===== src/rtl/control_sequencer_pkg.sv =====
// Shared constants for the control sequencer: opcodes, T-state encodings,
// the control word layout and the last T-state of each opcode.
package control_sequencer_pkg;

    localparam logic [2:0] T0 = 3'd0;
    localparam logic [2:0] T1 = 3'd1;
    localparam logic [2:0] T2 = 3'd2;
    localparam logic [2:0] T3 = 3'd3;
    localparam logic [2:0] T4 = 3'd4;

    localparam logic [3:0] OP_LDA = 4'h0;
    localparam logic [3:0] OP_ADD = 4'h1;
    localparam logic [3:0] OP_SUB = 4'h2;
    localparam logic [3:0] OP_LDI = 4'h5;
    localparam logic [3:0] OP_JMP = 4'h6;
    localparam logic [3:0] OP_OUT = 4'hE;
    localparam logic [3:0] OP_HLT = 4'hF;

    typedef struct packed {
        logic a_reg_out;
        logic b_reg_out;
        logic alu_out;
        logic ram_out;
        logic ir_out;
        logic pc_out;
        logic mar_in;
        logic ir_in;
        logic a_in;
        logic b_in;
        logic out_in;
        logic pc_inc;
        logic pc_load;
        logic alu_sub;
    } ctrl_word_t;

    // Unlisted opcodes behave as NOP and finish after the fetch (T1).
    function automatic logic [2:0] last_step(input logic [3:0] op);
        logic [2:0] last;
        case (op)
            OP_LDA:                         last = T3;
            OP_ADD, OP_SUB:                 last = T4;
            OP_LDI, OP_JMP, OP_OUT, OP_HLT: last = T2;
            default:                        last = T1;
        endcase
        return last;
    endfunction

endpackage


===== src/rtl/control_sequencer_control_decode.sv =====
// Purely combinational map from {halt, T-state, opcode} to the control word.
module control_decode
    import control_sequencer_pkg::*;
#(
    parameter int OPCODE_WIDTH = 4,
    parameter int T_WIDTH      = 3
) (
    input  logic                    halt,
    input  logic [T_WIDTH-1:0]      t_state,
    input  logic [OPCODE_WIDTH-1:0] opcode,
    output ctrl_word_t              ctrl
);

    logic [3:0] op;
    logic [2:0] t;

    always_comb begin
        ctrl = '0;
        op   = 4'(opcode);
        t    = 3'(t_state);
        if (!halt) begin
            case (t)
                T0: begin
                    ctrl.pc_out = 1'b1;
                    ctrl.mar_in = 1'b1;
                end
                T1: begin
                    ctrl.ram_out = 1'b1;
                    ctrl.ir_in   = 1'b1;
                    ctrl.pc_inc  = 1'b1;
                end
                default: begin
                    case (op)
                        OP_LDA: begin
                            if (t == T2) begin
                                ctrl.ir_out = 1'b1;
                                ctrl.mar_in = 1'b1;
                            end else if (t == T3) begin
                                ctrl.ram_out = 1'b1;
                                ctrl.a_in    = 1'b1;
                            end
                        end
                        OP_ADD, OP_SUB: begin
                            if (t == T2) begin
                                ctrl.ir_out = 1'b1;
                                ctrl.mar_in = 1'b1;
                            end else if (t == T3) begin
                                ctrl.ram_out = 1'b1;
                                ctrl.b_in    = 1'b1;
                            end else if (t == T4) begin
                                ctrl.alu_out = 1'b1;
                                ctrl.a_in    = 1'b1;
                                ctrl.alu_sub = (op == OP_SUB);
                            end
                        end
                        OP_LDI: begin
                            if (t == T2) begin
                                ctrl.ir_out = 1'b1;
                                ctrl.a_in   = 1'b1;
                            end
                        end
                        OP_JMP: begin
                            if (t == T2) begin
                                ctrl.ir_out  = 1'b1;
                                ctrl.pc_load = 1'b1;
                            end
                        end
                        OP_OUT: begin
                            if (t == T2) begin
                                ctrl.a_reg_out = 1'b1;
                                ctrl.out_in    = 1'b1;
                            end
                        end
                        default: ;
                    endcase
                end
            endcase
        end
    end

endmodule


===== src/rtl/control_sequencer.sv =====
// Instruction control sequencer: T-state counter, opcode latch and sticky halt,
// with all control outputs decoded from registered state (Moore).
//
// state | meaning
// T0    | fetch address: PC onto bus, load MAR
// T1    | fetch: RAM into IR, increment PC; NOP ends here
// T2    | execute step 1 (HLT sets halt at its end and freezes here)
// T3    | execute step 2 (LDA last step)
// T4    | execute step 3 (ADD/SUB last step)
module control_sequencer
    import control_sequencer_pkg::*;
#(
    parameter int OPCODE_WIDTH = 4,
    parameter int T_WIDTH      = 3
) (
    input  logic                    i_clk,
    input  logic                    i_reset_n,
    input  logic                    i_step,
    input  logic [OPCODE_WIDTH-1:0] i_opcode,
    output logic                    o_a_reg_out,
    output logic                    o_b_reg_out,
    output logic                    o_alu_out,
    output logic                    o_ram_out,
    output logic                    o_instruction_reg_out,
    output logic                    o_program_counter_out,
    output logic                    o_mar_in,
    output logic                    o_ir_in,
    output logic                    o_a_in,
    output logic                    o_b_in,
    output logic                    o_out_in,
    output logic                    o_pc_inc,
    output logic                    o_pc_load,
    output logic                    o_alu_sub,
    output logic                    o_halt,
    output logic [T_WIDTH-1:0]      o_t_state
);

    logic [T_WIDTH-1:0]      t_state_q, t_state_d;
    logic                    halt_q, halt_d;
    logic [OPCODE_WIDTH-1:0] opcode_q, opcode_d;
    logic [OPCODE_WIDTH-1:0] opcode_eff;
    logic [2:0]              last_t;
    logic                    step_en;
    ctrl_word_t              ctrl;

    // During T1 the IR is being loaded, so the end-of-fetch decision (NOP or not)
    // has to look at the incoming opcode rather than the latched one.
    always_comb begin
        step_en    = i_step & ~halt_q;
        opcode_eff = (t_state_q == T_WIDTH'(T1)) ? i_opcode : opcode_q;
        last_t     = last_step(4'(opcode_eff));
        t_state_d  = t_state_q;
        halt_d     = halt_q;
        opcode_d   = opcode_q;
        if (step_en) begin
            if (t_state_q == T_WIDTH'(T1)) begin
                opcode_d = i_opcode;
            end
            if (t_state_q >= T_WIDTH'(last_t)) begin
                if (4'(opcode_eff) == OP_HLT) begin
                    halt_d = 1'b1;
                end else begin
                    t_state_d = '0;
                end
            end else begin
                t_state_d = t_state_q + T_WIDTH'(1);
            end
        end
    end

    always_ff @(posedge i_clk or negedge i_reset_n) begin
        if (!i_reset_n) begin
            t_state_q <= '0;
            halt_q    <= 1'b0;
            opcode_q  <= '0;
        end else begin
            t_state_q <= t_state_d;
            halt_q    <= halt_d;
            opcode_q  <= opcode_d;
        end
    end

    control_decode #(
        .OPCODE_WIDTH(OPCODE_WIDTH),
        .T_WIDTH     (T_WIDTH)
    ) u_control_decode (
        .halt   (halt_q),
        .t_state(t_state_q),
        .opcode (opcode_q),
        .ctrl   (ctrl)
    );

    assign o_a_reg_out           = ctrl.a_reg_out;
    assign o_b_reg_out           = ctrl.b_reg_out;
    assign o_alu_out             = ctrl.alu_out;
    assign o_ram_out             = ctrl.ram_out;
    assign o_instruction_reg_out = ctrl.ir_out;
    assign o_program_counter_out = ctrl.pc_out;
    assign o_mar_in              = ctrl.mar_in;
    assign o_ir_in               = ctrl.ir_in;
    assign o_a_in                = ctrl.a_in;
    assign o_b_in                = ctrl.b_in;
    assign o_out_in              = ctrl.out_in;
    assign o_pc_inc              = ctrl.pc_inc;
    assign o_pc_load             = ctrl.pc_load;
    assign o_alu_sub             = ctrl.alu_sub;
    assign o_halt                = halt_q;
    assign o_t_state             = t_state_q;

endmodule


===== config.mk =====
export PLATFORM = asap7
export DESIGN_NAME = control_sequencer
export DESIGN_NICKNAME = d
export VERILOG_FILES = /design/src/rtl/control_sequencer_pkg.sv /design/src/rtl/control_sequencer_control_decode.sv /design/src/rtl/control_sequencer.sv
export SDC_FILE = /design/constraint.sdc
export NUM_CORES = 1
export LEC_CHECK = 0
export ABC_CLOCK_PERIOD_IN_PS = 725
export CORE_MARGIN = 0.75
export CORE_UTILIZATION = 35
export CORNER = TC
export DETAILED_ROUTE_END_ITERATION = 7
export DONT_BUFFER_PORTS = 1
export HOLD_SLACK_MARGIN = 2.0
export PLACE_DENSITY = 0.48
export SLEW_MARGIN = 5
export SYNTH_ARGS = -nofsm -noshare
export SYNTH_HDL_FRONTEND = slang
export SYNTH_SLANG_ARGS = --single-unit

===== constraint.sdc =====
# times in ps, capacitances in fF
create_clock -name i_clk -period 725 [get_ports i_clk]
set_input_delay 108.75 -clock i_clk [delete_from_list [all_inputs] [get_ports i_clk]]
set_output_delay 108.75 -clock i_clk [all_outputs]
set_load 1 [all_outputs]

==> impl_results.md, run 1 <==
- R2R Setup Slk: 385 ps
- Wire per inst: 1.80 um
- Initial DRC count: 8
- Die Area: 53.0 um2
- Setup TNS Final: 0 ps
- CTS tree: done
- Simple-Gate Fraction of Synth Area: 0.358
- Syn Inst Count: 100
- Fill count: 182
- Primary FF master, synth: DFFASRHQNx1
- Measured slew at the worst slew-check pin: 125 ps
- RSZ-0062 raised after global routing: no
- Syn Area/Cell: 0.117 um2
- Fraction of layout cells with a size suffix above 1: 0.245
- Number of global-route vias before repair: 829
- Maximum number of pins on one net before global-route repair: 14
- Worst-path clk slew: 16 ps
- Area delta synth->final: 8.23%
- Power per Cell Area: 8180 nW/um2
- Antenna diodes: 0
- Async set or reset register ratio after synthesis: 1.00
- Post-CTS Setup Bufs: 0
- Routed Antenna Nets: 0
- Htree depth: 1
- First-pass GRT wire length: 408 um
- Adder-cell share of the synthesized area: 0
- RD Place Congestion: 0.485
- Largest family of logic cells by synthesized area: simple AND/OR/NAND/NOR gates
- Worst skew pair latency: 39 ps
- CTS resizes: 0
- Worst hold-check path type: in2async
- DR vias/cell: 6.58
- Yosys cell types: 29
- # setup viols final: 0
- Most used cell, CP: AND4x1
- Cell Rows: 21
- Core ar.: 32.5 um2
- Clock sink total: 8
- GRT Util Overall: 0.0642
- Crit path max fanout: 11
- Worst path cell trace: INVx2 -> AND3x1 -> AND4x1 -> OA31x2 -> NOR3x1 -> AND4x1
- DRC Markers: 0
- Vias: 948
- Max-cap violations: 0
- Cts hold-fix bufs: 0
- Die width: 7.28 um
- Critical path required time: 616 ps
- Crit. End Element: output pin
- Post-synthesis sequential area ratio: 0.259
- Final WL: 259 um
- Count of pins over their slew limit: 0
- Root Buffer: BUFx2
- Multi-input logic area: 7.22 um2
- Initial core utilization: 0.360
- Fmax: 2240 MHz
- PnR worst setup slack: 278 ps
- Compound-gate portion of the synthesized area: 0.246
- Port buffer count: 0
- Startpoint Class: flop
- Worst rel slew slack: 0.609
- Clock skew: 2.26 ps
- Height of the die: 7.28 um
- Hpwl dp: 203 um
- Lkg Pwr: 8.59 nW
- Critical Path AT: 338 ps
- Io pins: 25
- Grt ovf: 0
- Worst path slowest cell: DFFASRHQNx1
- Critical Path Max Stage Delay: 95 ps
- Final hold vios: 0
- Drt first pass iters: 2
- Status: finished, final reports clean
- Yosys reg bits: 8
- Max Root-Sink Buffers: 2
- Num CTS Buffers: 3
- Crit Path Class: reg2out
- Tmin final: 447 ps
- Sequential cell area: 3.03 um2
- Post-Syn Area: 11.7 um2
- Synth warn: 1
- Xor/xnor share of the synthesized area: 0.0137
- Period utilisation layout: 0.616
- Worst VDD drop: 2.72 mV
- Fin nets: 111
- Dpl ws: 328 ps
report_power, final:
part	internal [mW]	switching (mW)
sequential	0.0200	0.0151
combinational	0.0295	0.0299
clock	0.00423	0.00464
total	0.0538	0.0497
cells by family (layout without fill, tap and decap cells):
group	after synthesis	after routing
buffers and inverters	18	13
flip-flops	8	8
XOR/XNOR	1	1
other	2	9
AND/OR/NAND/NOR	44	44
AO/OA/AOI/OAI	27	27
routing by layer:
metal	global-route usage	wire length, um	vias to the layer above
M7	0	0	-
M6	0	0	0
M5	0.0310	12	0
M4	0.0376	37	16
M3	0.108	111	84
M2	0.145	98	497
M1	-	-	351
cells in the final DEF, fill, tap and decap left out:
cell / instances
AO21x1: 15
AND4x1: 10
AND2x2: 8
AND3x1: 8
DFFASRHQNx1: 8
TIEHIx1: 8
INVx1: 7
NAND2x1: 4
OA21x2: 4
NOR2x1: 3
OR2x2: 3
BUFx2: 3
INVx2: 2
OAI21x1: 2
OR3x1: 2
AOI21x1: 2
AND5x1: 2
AO32x1: 2
INVx8: 1
XOR2x2: 1
OR3x2: 1
AO31x2: 1
OR5x1: 1
OA31x2: 1
NOR3x1: 1
OR4x1: 1
TIELOx1: 1
per-stage QoR:
stage	instances	instance area, um2	util	hold slack, ps	total power [mW]
floorplan	107	12.0	-	76.9	0.0939
global placement	141	12.4	0.383	83.9	0.0950
detailed placement	141	12.4	0.383	83.8	0.0948
CTS	144	12.7	0.390	44.8	0.103
global route	144	12.7	0.390	42.2	0.108
finish	144	12.7	0.390	44.1	0.104
flip-flops by register name, summed over array words and instances, names as in the netlist:
signal and cells:
opcode_q 4, o_halt 1, o_t_state 3
cells in the mapped netlist, types with 2 or more instances:
library cell,number,share of area
AO21x1,15,0.11
AND4x1,10,0.087
AND2x2,8,0.060
AND3x1,8,0.060
DFFASRHQNx1,8,0.26
INVx1,7,0.026
BUFx2,6,0.037
NAND2x1,4,0.030
OA21x2,4,0.035
NOR2x1,3,0.022
OR2x2,3,0.022
AND5x1,2,0.020
AO32x1,2,0.020
AOI21x1,2,0.020
INVx2,2,0.010
OAI21x1,2,0.020
OR3x1,2,0.015
final timing paths:
kind                            cells after the start      endpoint         start
worst max-delay path                                6      o_mar_in  o_t_state[0]
worst min-delay path                                0  o_t_state[1]     i_reset_n
worst max register to register                      7  o_t_state[1]  o_t_state[0]
worst min register to register                      2   opcode_q[3]   opcode_q[3]
max in group asynchronous                           0   opcode_q[1]     i_reset_n
min in group i_clk                                  1        o_halt        i_step
layout make-up:
class                           instances  share of cell area
Tap cell                               42              0.0968
Multi-Input combinational cell         72               0.570
Tie cell                                9              0.0311
Sequential cell                         8               0.240
Inverter                               10              0.0449
Clock buffer                            3              0.0173
worst max-delay path: cells and delay by family, from the launching register on:
kind,cells,cell delay [ps]
flops,1,95
buf+inv,1,39
simple gates,4,131
compound gates,1,31
(Power assumes the default switching activity.)
==> run 2: changes to the inputs <==
--- a/config.mk
+++ b/config.mk
@@ -5,7 +5,7 @@
 export SDC_FILE = /design/constraint.sdc
 export NUM_CORES = 1
 export LEC_CHECK = 0
-export ABC_CLOCK_PERIOD_IN_PS = 725
+export ABC_CLOCK_PERIOD_IN_PS = 450
 export CORE_MARGIN = 0.75
 export CORE_UTILIZATION = 35
 export CORNER = TC
==> constraint.sdc (replaced) <==
# times in ps, capacitances in fF
create_clock -name i_clk -period 450 [get_ports i_clk]
set_input_delay 67.5 -clock i_clk [delete_from_list [all_inputs] [get_ports i_clk]]
set_output_delay 67.5 -clock i_clk [all_outputs]
set_load 1 [all_outputs]
==> impl_results.md, run 2 (synthesis gave the netlist of run 1 again) <==
- Most used cell, CP: AND4x1
- Die width: 7.28 um
- Critical path required time: 383 ps
- GR M2 Demand/Resource: 0.145
- Post-CTS Setup Bufs: 0
- Multi-input logic area: 7.22 um2
- Clock skew: 2.84 ps
- Max Root-Sink Buffers: 2
- Max-cap violations: 0
- Total power: 0.167 mW
- Measured slew at the worst slew-check pin: 125 ps
- Root Buffer: BUFx2
- Htree depth: 1
- Lkg Pwr: 8.66 nW
- Clock sink total: 8
- Worst hold-check path type: in2async
- Crit path max fanout: 11
- CP delay by family, top: simple AND/OR/NAND/NOR gates
- Crit Path Class: reg2out
- Crit. End Element: output pin
- Fill count: 184
- Number of global-route vias before repair: 829
- DR vias/cell: 6.51
- Worst-path clk slew: 17 ps
- RD Place Congestion: 0.485
- Maximum number of pins on one net before global-route repair: 14
- Antenna diodes: 0
- Hpwl dp: 203 um
- Power per Cell Area: 13,100 nW/um2
- M3 Usage GRT: 0.108
- Final WL: 260 um
- Num CTS Buffers: 3
- Status: finished, final reports clean
- DRC Markers: 0
- Max reg flops: 4
- Sequential cell area: 3.03 um2
- Routed Antenna Nets: 0
- Fmax: 2460 MHz
- Vias: 944
- GRT Util Overall: 0.0642
- Height of the die: 7.28 um
- Critical Path AT: 339 ps
- Area delta synth->final: 8.85%
- Initial core utilization: 0.360
- Core ar.: 32.5 um2
- CTS tree: done
- Fraction of layout cells with a size suffix above 1: 0.252
- Worst path slowest cell: DFFASRHQNx1
- First-pass GRT wire length: 408 um
- Worst skew pair latency: 38 ps
- RSZ-0062 raised after global routing: no
- M4 routed WL: 33 um
- Cell Rows: 21
- Drt first pass iters: 2
- GRT busiest layer: M2
- Fin nets: 112
- Count of pins over their slew limit: 0
- Commonest non-fill, non-tap cell in the layout: AO21x1
- Register bank with the most flops: opcode_q
- Wire per inst: 1.79 um
- Wire length on M2: 101 um
- Most frequent cells in the layout: AO21x1, AND4x1
- WL M3: 111 um
- Die Area: 53.0 um2
- Grt ovf: 0
- Tmin final: 407 ps
- Worst path cell trace: INVx2 -> AND3x1 -> AND4x1 -> OA31x2 -> NOR3x1 -> AND4x1
- Final hold vios: 0
- Worst r2r src: o_t_state[0]
- Hold_ws: 25.0 ps
- Port buffer count: 0
- # setup viols final: 0
- Io pins: 25
- Crit. Startpoint: o_t_state[0]
- GR M4 Demand/Resource: 0.0376
- Worst rel slew slack: 0.609
- Critical Path Max Stage Delay: 96 ps
- Buffers and inverters on the worst path: 1
- Startpoint Class: flop
- Period utilisation layout: 0.904
- Worst VDD drop: 4.39 mV
- Setup TNS Final: 0 ps
- Initial DRC count: 6
==> run 2: changes by cell type in the layout (fill, tap and decap cells not counted) <==
cell,previous run,this run
BUFx2,3,4
==> run 2: worst paths after layout <==
path	end	slack (ps)	depth (start not counted)
setup / recovery	o_mar_in	43	6
hold / removal	o_t_state[1]	25	1
min in group i_clk	o_halt	33	1
hold reg to reg	opcode_q[3]	83	2
max in group asynchronous	opcode_q[1]	411	1
setup reg to reg	o_t_state[1]	109	7
==> run 2: area by class of cell <==
| cell class | count | share of cell area |
|---|---|---|
| tie cells | 9 | 0.0309 |
| well taps | 42 | 0.0962 |
| inverters | 10 | 0.0447 |
| multi-input cells | 72 | 0.567 |
| repair buffers | 1 | 0.00573 |
| clock buffers | 3 | 0.0172 |
| flip-flops and latches | 8 | 0.238 |
==> run 2: routing by layer <==
layer  up-vias  part of all wire
M1         353                 -
M2         502              0.39
M3          75              0.43
M4          14              0.13
M5           0             0.046
M6           0                 0
M7           -                 0
==> run 2: where the power goes <==
group / switching [mW] / internal [mW]
clock network: 0.00723 / 0.00682
registers: 0.0244 / 0.0322
logic: 0.0488 / 0.0477
total: 0.0804 / 0.0868
==> run 2: through the flow <==
step	area [um2]	utilization	std cells	setup slack (ps)
floorplan	12.0	-	107	149
global placement	12.4	0.383	141	98.3
detailed placement	12.4	0.383	141	94.0
CTS	12.7	0.390	144	49.7
global route	12.7	0.392	145	35.4
finish	12.7	0.392	145	43.4
==> run 2: repair_timing <==
item | in CTS | in global routing
gates resized for setup | 0 | 0
hold buffers | 0 | 1
hold endpoints to repair | 0 | 8
==> run 2: worst register-to-register path, stage by stage, from the launching register on <==
cell and delay, ps:
DFFASRHQNx1 96, INVx2 41, AND3x1 51, AND4x1 38
OA31x2 31, OR4x1 20, AO21x1 21, AO32x1 27
==> run 3: changes to the inputs <==
--- a/config.mk
+++ b/config.mk
@@ -6,6 +6,7 @@
 export NUM_CORES = 1
 export LEC_CHECK = 0
 export ABC_CLOCK_PERIOD_IN_PS = 450
+export CORE_ASPECT_RATIO = 2
 export CORE_MARGIN = 0.75
 export CORE_UTILIZATION = 35
 export CORNER = TC
==> impl_results.md, run 3 (synthesis gave the netlist of run 1 again) <==
- Number of global-route vias before repair: 872
- Power per Cell Area: 12,700 nW/um2
- # setup viols final: 0
- Post-CTS Setup Bufs: 0
- Critical path required time: 383 ps
- Routed Antenna Nets: 0
- Worst VDD drop: 2.08 mV
- Height of the die: 9.67 um
- Util after Layout: 0.407
- Maximum number of pins on one net before global-route repair: 14
- Fraction of layout cells with a size suffix above 1: 0.260
- Buffers and inverters on the worst path: 0
- GRT Util Overall: 0.0683
- Fmax: 2520 MHz
- R2r worst-path depth: 7
- Crit Path Class: reg2out
- Vias: 930
- Hpwl dp: 222 um
- RD Place Congestion: 0.490
- Clock skew: 2.01 ps
- First-pass GRT wire length: 428 um
- Htree depth: 1
- Most frequent cells in the layout: AO21x1, AND4x1
- Die Area: 54.0 um2
- Area delta synth->final: 14.1%
- Sw Share: 0.481
- Seq pwr share: 0.313
- Worst-path clk slew: 16 ps
- CTS tree: done
- Core ar.: 32.8 um2
- Worst path cell trace: AND3x1 -> AND4x1 -> OA31x2 -> NOR3x1 -> AND4x1
- Commonest non-fill, non-tap cell in the layout: AO21x1
- Levels on crit path: 5
- Period utilisation layout: 0.882
- Initial DRC count: 1
- Io pins: 25
- Lkg Pwr: 8.78 nW
- Status: finished, final reports clean
- Critical Path Max Stage Delay: 111 ps
- DR vias/cell: 5.67
- Wire per inst: 1.66 um
- Clock power share: 0.082
- Cell Rows: 30
- RSZ-0062 raised after global routing: no
- Initial core utilization: 0.356
- Register bank with the most flops: opcode_q
- Max reg flops: 4
- Num CTS Buffers: 3
- CP delay by family, top: simple AND/OR/NAND/NOR gates
- Worst hold-check path type: in2async
- Worst skew pair latency: 38 ps
- Crit path max fanout: 10
- Antenna diodes: 0
- Count of pins over their slew limit: 0
- Crit. End Element: output pin
- Max Root-Sink Buffers: 2
- Die width: 5.59 um
- Combinational power share: 0.605
- DRC Markers: 0
- Port buffer count: 0
- Root Buffer: BUFx2
- Worst path slowest cell: DFFASRHQNx1
- Grt ovf: 0
- Setup TNS Final: 0 ps
- Max-cap violations: 0
- Clock sink total: 8
- Drt first pass iters: 2
- Measured slew at the worst slew-check pin: 126 ps
- Most used cell, CP: AND4x1
- Worst rel slew slack: 0.605
- Final hold vios: 0
- Pint: 0.0882 mW
- Tmin final: 397 ps
- Final WL: 272 um
- Fin nets: 113
- Critical Path AT: 330 ps
- Psw: 0.0817 mW
- Startpoint Class: flop
## run 3: changes by cell type in the layout (fill, tap and decap cells not counted), sizes merged
cell	change
BUF	+1
## run 3: final cells by class
type	instances	area, um2
sequential	8	3.03
multi-input combinational	72	7.22
timing repair buffer	2	0.160
fill	198	19.5
tap	60	1.75
inverter	10	0.569
tie	9	0.394
clock buffer	3	0.219
## run 3: layer usage
layer / track usage / vias up / wire length (um)
M1: - / 355 / -
M2: 0.124 / 507 / 82
M3: 0.143 / 57 / 145
M4: 0.0306 / 11 / 33
M5: 0.0340 / 0 / 10
M6: 0 / 0 / 0
M7: 0 / - / 0
## run 3: power groups by stage
stage | Combinational [mW] | Sequential, mW | Clock (mW)
after floorplan | 0.110 | 0.0414 | 0
after detailed placement | 0.102 | 0.0537 | 0
after CTS | 0.103 | 0.0533 | 0.0141
after global routing | 0.109 | 0.0547 | 0.0151
after global placement | 0.102 | 0.0534 | 0
final | 0.103 | 0.0532 | 0.0140
## run 3: worst paths after layout
| kind | start | end | slack, ps |
|---|---|---|---|
| worst min-delay path | i_reset_n | o_t_state[2] | 26 |
| min in group i_clk | i_step | o_halt | 34 |
| worst max register to register | o_t_state[2] | o_t_state[1] | 117 |
| worst min register to register | opcode_q[3] | opcode_q[3] | 85 |
| max in group asynchronous | i_reset_n | opcode_q[0] | 411 |
| worst max-delay path | o_t_state[1] | o_mar_in | 53 |
## run 3: what timing repair did
action / CTS / global route
hold buffers: 0 / 1
endpoints found under the hold margin: 0 / 8
gates resized for setup: 0 / 0
## run 3: through the flow
step | setup slack [ps] | area (um2) | total power [mW] | cells | hold WS [ps]
after floorplan | 149 | 12.0 | 0.151 | 107 | 46.3
after global placement | 98.4 | 13.0 | 0.155 | 160 | 46.5
after detailed placement | 98.6 | 13.0 | 0.156 | 160 | 46.5
after CTS | 55.3 | 13.3 | 0.170 | 163 | 3.58
after global routing | 42.6 | 13.3 | 0.179 | 164 | 24.6
final | 53.0 | 13.3 | 0.170 | 164 | 25.8
